## src/rtl/scoreboard_hazard_unit_pkg.sv

```systemverilog
// Shared definitions for the scoreboard hazard unit.
//   state_e  : control FSM states (RUN, MEMWAIT, BFLUSH)
//   FWD_*    : forward-select encodings driven on forward_* outputs
package scoreboard_hazard_unit_pkg;

    typedef enum logic [1:0] {
        StRun     = 2'b00,
        StMemWait = 2'b01,
        StBFlush  = 2'b10
    } state_e;

    localparam logic [1:0] FWD_RF = 2'b00;  // register file value
    localparam logic [1:0] FWD_W  = 2'b01;  // writeback-stage result
    localparam logic [1:0] FWD_M  = 2'b10;  // memory-stage result

endpackage

```

## src/rtl/scoreboard_hazard_unit_fwd_select.sv

```systemverilog
// Forwarding comparator for one execute-stage source operand.
//   ra_i                     : source register address
//   regwrite_m_i / wa_m_i    : memory-stage write enable and destination
//   regwrite_w_i / wa_w_i    : writeback-stage write enable and destination
//   fwd_o                    : FWD_M, FWD_W or FWD_RF (memory stage wins)
module fwd_select
    import scoreboard_hazard_unit_pkg::*;
#(
    parameter int unsigned REG_AW = 3
) (
    input  logic [REG_AW-1:0] ra_i,
    input  logic              regwrite_m_i,
    input  logic [REG_AW-1:0] wa_m_i,
    input  logic              regwrite_w_i,
    input  logic [REG_AW-1:0] wa_w_i,
    output logic [1:0]        fwd_o
);

    always_comb begin
        fwd_o = FWD_RF;
        if (regwrite_m_i && (wa_m_i == ra_i)) begin
            fwd_o = FWD_M;
        end else if (regwrite_w_i && (wa_w_i == ra_i)) begin
            fwd_o = FWD_W;
        end
    end

endmodule

```

## src/rtl/scoreboard_hazard_unit.sv

```systemverilog
// Pipeline hazard unit: operand forwarding, load-use stall, taken-branch flush
// and data-access busy stall with timeout abort.
//   clk, rst_n                          : clock, async active-low reset
//   ra1_d, ra2_d                        : decode-stage source registers
//   ra1_e, ra2_e, wa3_e, memtoreg_e     : execute-stage regs / load flag
//   branch_taken_e                      : taken branch resolved in execute
//   regwrite_m/vm, wa3_m, busy_da       : memory-stage writes, data-access busy
//   regwrite_w/vw, wa3_w                : writeback-stage writes
//   stall_*/flush_*                     : pipeline control
//   forward_ae/be/ave/bve               : forward selects (scalar and vector)
//   timeout_err                         : sticky busy timeout abort
//   stall_cnt                           : saturating count of stalled fetch cycles
module scoreboard_hazard_unit
    import scoreboard_hazard_unit_pkg::*;
#(
    parameter int unsigned REG_AW      = 3,
    parameter int unsigned FLUSH_DEPTH = 1,
    parameter int unsigned MEM_TIMEOUT = 255,
    parameter int unsigned CNT_W       = 16
) (
    input  logic              clk,
    input  logic              rst_n,
    input  logic [REG_AW-1:0] ra1_d,
    input  logic [REG_AW-1:0] ra2_d,
    input  logic [REG_AW-1:0] ra1_e,
    input  logic [REG_AW-1:0] ra2_e,
    input  logic [REG_AW-1:0] wa3_e,
    input  logic              memtoreg_e,
    input  logic              branch_taken_e,
    input  logic              regwrite_m,
    input  logic              regwrite_vm,
    input  logic [REG_AW-1:0] wa3_m,
    input  logic              busy_da,
    input  logic              regwrite_w,
    input  logic              regwrite_vw,
    input  logic [REG_AW-1:0] wa3_w,
    output logic              stall_f,
    output logic              stall_d,
    output logic              flush_d,
    output logic              stall_e,
    output logic              flush_e,
    output logic              stall_m,
    output logic              stall_w,
    output logic [1:0]        forward_ae,
    output logic [1:0]        forward_be,
    output logic [1:0]        forward_ave,
    output logic [1:0]        forward_bve,
    output logic              timeout_err,
    output logic [CNT_W-1:0]  stall_cnt
);

    localparam int unsigned WaitW  = $clog2(MEM_TIMEOUT + 1);
    localparam int unsigned FlushW = (FLUSH_DEPTH > 1) ? $clog2(FLUSH_DEPTH) : 1;

    // ---------------- forwarding ----------------
    fwd_select #(.REG_AW(REG_AW)) u_fwd_ae (
        .ra_i(ra1_e), .regwrite_m_i(regwrite_m), .wa_m_i(wa3_m),
        .regwrite_w_i(regwrite_w), .wa_w_i(wa3_w), .fwd_o(forward_ae)
    );
    fwd_select #(.REG_AW(REG_AW)) u_fwd_be (
        .ra_i(ra2_e), .regwrite_m_i(regwrite_m), .wa_m_i(wa3_m),
        .regwrite_w_i(regwrite_w), .wa_w_i(wa3_w), .fwd_o(forward_be)
    );
    fwd_select #(.REG_AW(REG_AW)) u_fwd_ave (
        .ra_i(ra1_e), .regwrite_m_i(regwrite_vm), .wa_m_i(wa3_m),
        .regwrite_w_i(regwrite_vw), .wa_w_i(wa3_w), .fwd_o(forward_ave)
    );
    fwd_select #(.REG_AW(REG_AW)) u_fwd_bve (
        .ra_i(ra2_e), .regwrite_m_i(regwrite_vm), .wa_m_i(wa3_m),
        .regwrite_w_i(regwrite_vw), .wa_w_i(wa3_w), .fwd_o(forward_bve)
    );

    // ---------------- control FSM ----------------
    state_e             state_q, state_d;
    logic [WaitW-1:0]   wait_cnt_q, wait_cnt_d;
    logic [FlushW-1:0]  flush_cnt_q, flush_cnt_d;
    logic               timeout_q, timeout_d;
    logic               abort_q, abort_d;
    logic [CNT_W-1:0]   stall_cnt_q, stall_cnt_d;

    logic busy_eff, load_use;
    logic mem_stall, lu_stall, flush_d_c, flush_e_c;

    // The cycle after a timeout ignores busy_da so the pipeline is released.
    assign busy_eff = busy_da & ~abort_q;
    assign load_use = memtoreg_e & ((wa3_e == ra1_d) | (wa3_e == ra2_d));

    always_comb begin
        state_d     = state_q;
        wait_cnt_d  = wait_cnt_q;
        flush_cnt_d = flush_cnt_q;
        timeout_d   = timeout_q;
        abort_d     = 1'b0;
        mem_stall   = 1'b0;
        lu_stall    = 1'b0;
        flush_d_c   = 1'b0;
        flush_e_c   = 1'b0;

        if (busy_eff) begin
            mem_stall = 1'b1;
            // wait_cnt_q holds busy cycles already seen; this cycle is one more.
            if (32'(wait_cnt_q) + 32'd1 >= MEM_TIMEOUT) begin
                timeout_d   = 1'b1;
                abort_d     = 1'b1;
                wait_cnt_d  = '0;
                flush_cnt_d = '0;
                state_d     = StRun;
            end else begin
                wait_cnt_d = wait_cnt_q + WaitW'(1);
                state_d    = StMemWait;
            end
        end else begin
            wait_cnt_d = '0;
            // A flush interrupted by busy_da resumes straight out of MEMWAIT.
            if ((state_q != StRun) && (flush_cnt_q != '0)) begin
                flush_d_c   = 1'b1;
                flush_cnt_d = flush_cnt_q - FlushW'(1);
                state_d     = (flush_cnt_q > FlushW'(1)) ? StBFlush : StRun;
            end else if (branch_taken_e) begin
                flush_d_c   = 1'b1;
                flush_e_c   = 1'b1;
                flush_cnt_d = FlushW'(FLUSH_DEPTH - 1);
                state_d     = (FLUSH_DEPTH > 1) ? StBFlush : StRun;
            end else begin
                lu_stall  = load_use;
                flush_e_c = load_use;
                state_d   = StRun;
            end
        end
    end

    // Outputs are forced low while reset is asserted, independent of the clock.
    assign stall_f     = rst_n & (mem_stall | lu_stall);
    assign stall_d     = rst_n & (mem_stall | lu_stall);
    assign stall_e     = rst_n & mem_stall;
    assign stall_m     = rst_n & mem_stall;
    assign stall_w     = rst_n & mem_stall;
    assign flush_d     = rst_n & flush_d_c;
    assign flush_e     = rst_n & flush_e_c;
    assign timeout_err = timeout_q;
    assign stall_cnt   = stall_cnt_q;

    always_comb begin
        stall_cnt_d = stall_cnt_q;
        if (stall_f && !(&stall_cnt_q)) begin
            stall_cnt_d = stall_cnt_q + CNT_W'(1);
        end
    end

    always_ff @(posedge clk or negedge rst_n) begin
        if (!rst_n) begin
            state_q     <= StRun;
            wait_cnt_q  <= '0;
            flush_cnt_q <= '0;
            timeout_q   <= 1'b0;
            abort_q     <= 1'b0;
            stall_cnt_q <= '0;
        end else begin
            state_q     <= state_d;
            wait_cnt_q  <= wait_cnt_d;
            flush_cnt_q <= flush_cnt_d;
            timeout_q   <= timeout_d;
            abort_q     <= abort_d;
            stall_cnt_q <= stall_cnt_d;
        end
    end

endmodule

```

## config.mk

```make
export PLATFORM = ihp-sg13g2
export DESIGN_NAME = scoreboard_hazard_unit
export DESIGN_NICKNAME = d
export VERILOG_FILES = /design/src/rtl/scoreboard_hazard_unit_pkg.sv /design/src/rtl/scoreboard_hazard_unit_fwd_select.sv /design/src/rtl/scoreboard_hazard_unit.sv
export SDC_FILE = /design/constraint.sdc
export NUM_CORES = 1
export LEC_CHECK = 0
export ABC_AREA = 1
export BUFFER_PORTS_ARGS = -buffer_cell sg13g2_buf_2
export CAP_MARGIN = 10
export CORE_UTILIZATION = 29
export CTS_BUF_LIST = sg13g2_buf_2 sg13g2_buf_4 sg13g2_buf_8
export DETAILED_ROUTE_END_ITERATION = 8
export MAX_ROUTING_LAYER = Metal4
export PLACE_DENSITY_LB_ADDON = 0.2
export SETUP_SLACK_MARGIN = 0.5
export SLEW_MARGIN = 10
export SYNTH_ARGS = -nofsm -noshare
export SYNTH_HDL_FRONTEND = slang
export SYNTH_HIERARCHICAL = 1
export SYNTH_SLANG_ARGS = --single-unit
```

## constraint.sdc

```tcl
create_clock -name clk -period 1.6 [get_ports clk]
set_clock_uncertainty 0.1 [all_clocks]
set_input_delay 0.24 -clock clk [delete_from_list [all_inputs] [get_ports clk]]
set_output_delay 0.24 -clock clk [all_outputs]
set_load 0.01 [all_outputs]
```

# --- After elaboration in Yosys (flattened, before gate mapping) ---
# Index checks and enable logic that the tools add are counted.
totals:
  regBits: 29
  wordCells: 71
classes:
  add_sub_neg: 4
  order_cmp: 1
  eq_ne: 7
  n_mux: 28
  n_bitwise: 9
  reduce_logical: 16
op_table:
  columns: ["operator", "n"]
  rows:
  - ["$mux W1", 21]
  - ["$eq A3 B3 Y1", 6]
  - ["$add A16 B1 Y16 const B", 1]
  - ["$mux W8", 2]
  - ["$reduce_and A16 Y1", 1]
  - ["$logic_and A1 B1 Y1", 10]
  - ["$mux W2", 5]
  - ["$add A8 B1 Y9 const B", 1]
  - ["$ge A9 B8 Y1 const B", 1]
  - ["$add A8 B1 Y8 const B", 1]
  - ["$and A1 B1 Y1", 6]
  - ["$reduce_and A2 Y1", 2]
  - ["$reduce_bool A3 Y1", 1]
  - ["$ne A2 B1 Y1 const B", 1]
  - ["$or A1 B1 Y1", 2]
  - ["$reduce_bool A2 Y1", 1]
  - ["$logic_not A1 Y1", 1]
  - ["$not A1 Y1", 1]
  - ["$sub A1 B1 Y1 const B", 1]

# --- Depth between registers and ports, before layout ---
# Gate-level depths: netlist of run 1.
depth:
  ltp_word: 9
  ltp_mapped: 12

# --- Modules after synthesis ---
# The synthesis of run 1 kept the hierarchy.
by_module_without_submodules:
  columns: ["module", "instances", "cells_per_inst", "area_per_inst_um2", "seq_area_each_um2"]
  rows:
  - ["scoreboard_hazard_unit", 1, 170, 2567.4, 1273.7]
  - ["fwd_select", 4, 19, 177.8, 0.0]

# --- Least setup slack after synthesis of run 1 ---
# Ideal clock, no wire load.
synth_path:
  path_kind: "register to register"
  from: "register stall_cnt_q[0] (netlist: stall_cnt[0])"
  to: "register stall_cnt_q[4] (netlist: stall_cnt[4])"
  setup_time_ns: 0.119
  arrival_time_ns: 1.506
  slack_ns: -0.125
  stages_incl_launch_ff: 13
  path_buffers: 2
  cell_sequence: "dfrbpq_1 > nand2_2 > nor3_2 > nand4_1 > nor3_2 > nand3_1 > nor3_2 > nand3_1 > buf_4 > nand2_2 > buf_8 > nand2_1 > nand2_1"
synth_between:
  elab_chain_cells: 3
  word_cells_on_any_way: 4
  classes_between: "add/sub: 1; reduce/logical: 3"
synth_rtl:
  columns: ["element", "line", "text"]
  rows:
  - ["start, declared", "scoreboard_hazard_unit.sv:79", "logic [CNT_W-1:0] stall_cnt_q, stall_cnt_d;"]
  - ["start signal, assigned", "scoreboard_hazard_unit.sv:164", "stall_cnt_q <= stall_cnt_d;"]
  - ["branches (longest 3 deep; another with $add A16 B1 Y16)", null, null]
# Parallel ways; which one is timed is not known.
# A chain may end at the register's enable or synchronous reset.

# --- Worst setup path after layout of run 1 ---
layout_path:
  from: "register stall_cnt_q[0] (netlist: stall_cnt[0])"
  to: "register stall_cnt_q[3] (netlist: stall_cnt[3])"
# The elaborated chain is that of the path after synthesis.

==> results by group, run 1 <==
Detailed routing
  • Drt wl/cell: 20.48 um
  • DRC: 0
  • Final Routed Wirelength: 7412 um
  • Routed via count: 1741
  • WL Metal2: 4249 um
  • Via/cell ratio: 4.809
  • Metal3 WL: 3125 um
  • Initial DRC count: 81
  • Detail Route Antenna Nets: 0
  • Drt first pass iters: 4
  • DR WL Metal4: 38 um

Placement
  • Pre-CTS WS: -0.06024 ns
  • DP Cell Count: 318
  • IO Port Bufs: 61
  • Dpl hpwl: 5475 um
  • GPL Wtd Cong: 0.6839

Worst setup path
  • Critical-path cell list: nand2_2, buf_1, buf_1, buf_1, buf_1, buf_2, buf_2, buf_1, buf_2, buf_1, buf_1, buf_1, buf_2, o21ai_1, nor2b_1, nand3_1, nand2_1
  • CP arrival: 1.63 ns
  • Critical Path RT: 1.58 ns
  • Worst setup path category: reg -> reg
  • Crit path launch type: register
  • Worst Setup End Kind: register
  • Crit path top cell by count: buf_1
  • CP bufs+invs: 12
  • Largest delay share family, worst path: buffers and inverters
  • Max FO, Critical Path: 2
  • CP max-delay cell: dfrbpq_2
  • Critical Path Max Stage Delay: 0.19 ns

Run
  • Max Cap Viol: 0

STA
  • Fin crit share: 103.0%
  • RSZ-0062 raised after global routing: true
  • Final Hold Slack: 0.1745 ns
  • Min Tclk post-route: 1.648 ns
  • Max-fanout violation count: 0
  • Fmax achieved: 0.6067 GHz
  • Max-Slew Margin vs Limit: 90.70%
  • Min setup slack post-route: -0.04825 ns
  • Worst-Margin Slew: 0.2331 ns
  • Final setup vio count: 11
  • Final Hold Fails: 0
  • Max Slew Vio Count: 0

Global route
  • Vias in the first global route: 1847
  • Metal3 GRT Util: 8.191%
  • GRT Total Usage: 6.904%
  • Grt Metal2 use: 12.13%
  • Metal4 Usage GRT: 0%
  • Initial antenna violation count: 0
  • First-pass GRT wire length: 11250 um
  • Gr ovfl total: 0
  • Largest net degree at the start of global routing: 9
  • Grt peak-use layer: Metal2

Yosys
  • Syn_nets: 276
  • Mapped Cells: 246
  • Distinct cell type count of the synthesized netlist: 24
  • Register area share after synthesis: 38.85%
  • Synth Register Bits: 26
  • Synth Cell Area: 0.003279 mm^2
  • Synth warnings: 7
  • Syn_area_per_cell: 13.33 um^2

Cells and area
  • Commonest non-fill, non-tap cell in the layout: buf_2
  • # diodes: 0
  • Area grow syn2layout: 43.50%
  • Most frequent cells in the layout: buf_2 (57), buf_1 (39), nand2_1 (36), inv_1 (33), nand3_1 (24)
  • Fin nets: 392
  • Filler cells: 690
  • Fraction of layout instances using a drive strength above 1: 37.29%
  • Post-Layout Cell Count: 362

Power and ir drop
  • VDD IR max: 0.01495 V
  • Final Power: 1684 uW
  • Leakage: 0.4084 uW
  • PD cells: 358.0 mW/mm^2

Floorplan
  • Die W: 141.3 um
  • DIE HEIGHT: 141.3 um
  • # Taps: 0
  • Die area: 0.01997 mm^2
  • Core ar.: 0.01078 mm^2
  • I/O pins: 62
  • Initial core utilization: 30.42%
  • Rows: 27

CTS
  • CTS Buffer Depth: 2
  • CTS buffer count: 5
  • CTS tree: built
  • Skew-Pair Late Insertion Delay: 0.20 ns
  • CTS sink cnt: 26
  • Clock slew at reported path FFs: 0.05 ns
  • CTS root buf: buf_4
  • Htree depth: 2

Worst hold path
  • Min-Delay Path Class: reg -> reg

Run status
  • Status: finished, violations left
  • Failing checks: setup timing
==> stage by stage <==
stage / setup TNS, ns / util [%] / cell area (um^2)
after floorplan: -0.7940 / - / 3320
after global placement: 0 / 36.09 / 3890
after detailed placement: -0.3758 / 36.09 / 3890
after CTS: 0 / 40.57 / 4373
after global routing: -2.149 / 43.65 / 4705
final: -0.3029 / 43.65 / 4705
==> final cells by class <==
cell class / count / area (um^2) / share of cell area (%)
multi-input combinational: 179 / 1834 / 38.99
timing repair buffer: 117 / 1321 / 28.08
sequential: 26 / 1283 / 27.27
inverter: 33 / 183.3 / 3.895
clock buffer: 5 / 72.58 / 1.543
clock inverter: 2 / 10.89 / 0.2314
==> sequential cells by signal, summed over array words and instances, names as in the netlist <==
name         cells
stall_cnt       16
timeout_err      1
wait_cnt_q       8
abort_q          1
==> metal layers <==
layer / vias up / share of wire (%)
Metal3: 12 / 42
Metal4: 0 / 0.51
Metal1: 1018 / -
Metal2: 711 / 57
Metal5: - / 0
==> timing repair <==
action,CTS,global route
endpoints found under the setup margin,26,39
pin swaps,15,21
resized for setup,26,46
setup buffers,31,6
hold buffers,0,0
==> cell families after synthesis <==
| kind of cell | synth area share, % |
|---|---|
| DFF | 38.85 |
| xor gates and xnor gates | 13.72 |
| and+or+nand+nor | 36.14 |
| AOI/OAI and AO/OA | 3.044 |
| buffers and inverters | 8.246 |
==> path summary, 6_finish.rpt <==
check                              start  slack (ns)            end  cells after the start
setup / recovery            stall_cnt[0]       -0.05   stall_cnt[3]                     17
hold / removal             wait_cnt_q[0]        0.17  wait_cnt_q[0]                      1
setup reg to reg            stall_cnt[0]       -0.05   stall_cnt[3]                     17
hold reg to reg            wait_cnt_q[0]        0.17  wait_cnt_q[0]                      1
max in group asynchronous          rst_n        0.63  stall_cnt[11]                      4
min in group asynchronous          rst_n        0.36  wait_cnt_q[2]                      2
==> cells in the mapped netlist <==
library cell / instances / share of area [%]
a21oi_1: 8 / 2.2
and2_1: 1 / 0.28
buf_1: 4 / 0.89
buf_2: 1 / 0.28
buf_4: 2 / 0.89
buf_8: 1 / 0.72
dfrbpq_1: 26 / 39
inv_1: 33 / 5.5
nand2_1: 52 / 12
nand2_2: 3 / 1.0
nand2b_1: 5 / 1.4
nand3_1: 24 / 6.6
nand3b_1: 1 / 0.39
nand4_1: 4 / 1.3
nor2_1: 17 / 3.8
nor2_2: 8 / 2.7
nor2b_1: 7 / 1.9
nor2b_2: 4 / 1.5
nor3_1: 7 / 1.9
nor3_2: 3 / 1.5
o21ai_1: 3 / 0.83
or2_1: 1 / 0.28
xnor2_1: 16 / 7.1
xor2_1: 15 / 6.6
==> report_power, final <==
part / internal, uW / switching [uW]
registers: 951 / 19.4
clock network: 120 / 145
logic: 236 / 213
No activity file was read; power rests on OpenSTA's default activity.
==> run 2: changes to the inputs <==
--- a/config.mk
+++ b/config.mk
@@ -6,12 +6,11 @@
 export NUM_CORES = 1
 export LEC_CHECK = 0
 export ABC_AREA = 1
-export BUFFER_PORTS_ARGS = -buffer_cell sg13g2_buf_2
 export CAP_MARGIN = 10
 export CORE_UTILIZATION = 29
 export CTS_BUF_LIST = sg13g2_buf_2 sg13g2_buf_4 sg13g2_buf_8
 export DETAILED_ROUTE_END_ITERATION = 8
-export MAX_ROUTING_LAYER = Metal4
+export DONT_BUFFER_PORTS = 1
 export PLACE_DENSITY_LB_ADDON = 0.2
 export SETUP_SLACK_MARGIN = 0.5
 export SLEW_MARGIN = 10
==> run 2 against run 1 <==
Sequential share of layout area increased by 7.3 points. Hold slack worse by 0.14 ns. Largest cell class unchanged. The run now ends clean. Total power decreased by 10%. Worst setup slack gained 0.096 ns. First-iteration DRC count is 19% lower. Sequential power is essentially flat. Count of clock-buffer cells in the layout rose by 1. Sequential cell count is the same. Maximum frequency increased by 6.2%. Via count is 14% lower. Die area unchanged. Non-clock buffer count fell by 76.
==> results by group, run 2 (synthesized netlist as in run 1, its figures left out) <==
CTS
  • Skew-Pair Late Insertion Delay: 0.20 ns (about the same)
  • # hold bufs at CTS: 0 (unchanged)
  • CTS sink cnt: 26 (unchanged)
  • Clock slew at reported path FFs: 0.05 ns (about the same)
  • CTS Buffer Depth: 2 (unchanged)
  • Htree depth: 2 (unchanged)
  • CTS root buf: buf_4 (unchanged)
  • CTS buffer count: 5 (unchanged)
  • CTS tree: built (unchanged)

STA
  • Min Tclk post-route: 1.552 ns (was 1.648 ns)
  • Final setup vio count: 0 (was 11)
  • Worst-Margin Slew: 0.1989 ns (was 0.2331 ns)
  • Max-fanout violation count: 0 (unchanged)
  • Final Hold Fails: 0 (unchanged)
  • RSZ-0062 raised after global routing: true (unchanged)
  • Fmax achieved: 0.6443 GHz (was 0.6067 GHz)
  • Max-Slew Margin vs Limit: 92.07% (was 90.70%)
  • Fin crit share: 97.01% (was 103.0%)
  • Max Slew Vio Count: 0 (unchanged)

Worst setup path
  • Crit path launch type: register (unchanged)
  • Worst Setup End Kind: register (unchanged)
  • CP max-delay cell: dfrbpq_2 (unchanged)
  • Largest delay share family, worst path: simple AND/OR/NAND/NOR gates (was buffers and inverters)
  • Critical-path cell list: nand2_2, nor3_2, nand4_1, nor3_2, nand3_1, nor3_2, buf_1, buf_2, nand3_1, nand2_1, nor2b_1 (was nand2_2, buf_1, buf_1, buf_1, buf_1, buf_2, buf_2, buf_1, buf_2, buf_1, buf_1, buf_1, buf_2, o21ai_1, nor2b_1, nand3_1, nand2_1)
  • Crit path top cell by count: nor3_2 (was buf_1)
  • Critical Path Max Stage Delay: 0.20 ns (was 0.19 ns)
  • Critical Path RT: 1.57 ns (was 1.58 ns)
  • CP bufs+invs: 2 (was 12)
  • Max FO, Critical Path: 3 (was 2)
  • CP arrival: 1.52 ns (was 1.63 ns)
  • Worst setup path category: reg -> reg (unchanged)

Global route
  • Gr ovfl total: 0 (unchanged)
  • Initial antenna violation count: 0 (unchanged)
  • First-pass GRT wire length: 10170 um (was 11250 um)
  • GRT Total Usage: 4.554% (was 6.904%)
  • Largest net degree at the start of global routing: 30 (was 9)
  • Vias in the first global route: 1602 (was 1847)

Floorplan
  • Die W: 141.3 um (unchanged)
  • Initial core utilization: 30.42% (unchanged)
  • # Taps: 0 (unchanged)
  • I/O pins: 62 (unchanged)
  • Rows: 27 (unchanged)
  • Core ar.: 0.01078 mm^2 (unchanged)
  • DIE HEIGHT: 141.3 um (unchanged)
  • Die area: 0.01997 mm^2 (unchanged)

Run status
  • Status: completed (was finished, violations left)

Detailed routing
  • Final Routed Wirelength: 6430 um (was 7412 um)
  • Initial DRC count: 66 (was 81)
  • Drt wl/cell: 22.40 um (was 20.48 um)
  • Detail Route Antenna Nets: 0 (unchanged)
  • Routed via count: 1490 (was 1741)
  • Via/cell ratio: 5.192 (was 4.809)
  • Drt first pass iters: 4 (unchanged)
  • DRC: 0 (unchanged)

Cells and area
  • Fraction of layout instances using a drive strength above 1: 17.77% (was 37.29%)
  • Most frequent cells in the layout: nand2_1 (47), inv_1 (33), buf_1 (32), nand3_1 (24), dfrbpq_1 (22) (was buf_2 (57), buf_1 (39), nand2_1 (36), inv_1 (33), nand3_1 (24))
  • Area grow syn2layout: 12.89% (was 43.50%)
  • Commonest non-fill, non-tap cell in the layout: nand2_1 (was buf_2)
  • Fin util: 34.34% (was 43.65%)
  • Filler cells: 718 (was 690)
  • # diodes: 0 (unchanged)
  • Fin nets: 316 (was 392)
  • Post-Layout Cell Count: 287 (was 362)
  • Flip-flop count of the largest register after layout: 16 (unchanged)

Worst hold path
  • Min-Delay Path Class: in -> async (was reg -> reg)

Placement
  • Dpl hpwl: 4900 um (was 5475 um)
  • GPL Wtd Cong: 0.5743 (was 0.6839)
  • DP Cell Count: 259 (was 318)
  • IO Port Bufs: 0 (was 61)

Power and ir drop
  • PD cells: 409.3 mW/mm^2 (was 358.0 mW/mm^2)
  • VDD IR max: 0.002586 V (was 0.01495 V)
  • Leakage: 0.4551 uW (was 0.4084 uW)

Run
  • Max Cap Viol: 0 (unchanged)
## run 2: through the flow
stage | TNS [ns] | worst slack, ns | total power [uW] | cell area, um^2 | hold slack, ns
after floorplan | -0.7940 | -0.08067 | 1169 | 3320 | 0.1456
after global placement | 0 | 0.08490 | 1225 | 3366 | 0.1637
after detailed placement | -0.2072 | -0.03033 | 1222 | 3366 | 0.1612
after CTS | 0 | 0.06227 | 1523 | 3625 | 0.04503
after global routing | -1.086 | -0.08790 | 1586 | 3701 | 0.03030
final | 0 | 0.04781 | 1515 | 3701 | 0.03695
## run 2: routing by layer
layer	share of wire (%)	wire length, um	up-vias	global-route usage (%)
Metal1	-	-	861	-
Metal5	0	0	-	0
Metal2	53	3416	616	10.82
Metal3	46	2960	13	7.727
Metal4	0.82	53	0	0
## run 2: timing repair
item	CTS	global route
setup buffers	18	2
resized for setup	8	16
endpoints found under the setup margin	21	25
pin swaps	5	2
## run 2: area by class of cell
class / instances / area, um^2 / share of cell area [%]
timing repair buffer: 41 / 362.9 / 9.804
clock buffer: 6 / 81.65 / 2.206
multi-input combinational: 179 / 1782 / 48.14
sequential: 26 / 1281 / 34.61
inverter: 33 / 183.3 / 4.951
clock inverter: 2 / 10.89 / 0.2941
## run 2: where the power goes
group | internal [uW] | switching [uW] | total (uW)
Sequential | 951 | 19.3 | 970
Combinational | 123 | 144 | 267
Clock | 131 | 146 | 278
Total | 1200 | 310 | 1520
## run 2: worst paths after layout
kind / from / endpoint / slack, ns / depth (start not counted)
setup reg to reg: stall_cnt[0] / stall_cnt[14] / 0.05 / 11
max in group asynchronous: rst_n / wait_cnt_q[3] / 1.33 / 0
min in group clk: wait_cnt_q[0] / wait_cnt_q[0] / 0.18 / 1
setup / recovery: stall_cnt[0] / stall_cnt[14] / 0.05 / 11
hold reg to reg: wait_cnt_q[0] / wait_cnt_q[0] / 0.18 / 1
hold / removal: rst_n / stall_cnt[3] / 0.04 / 0
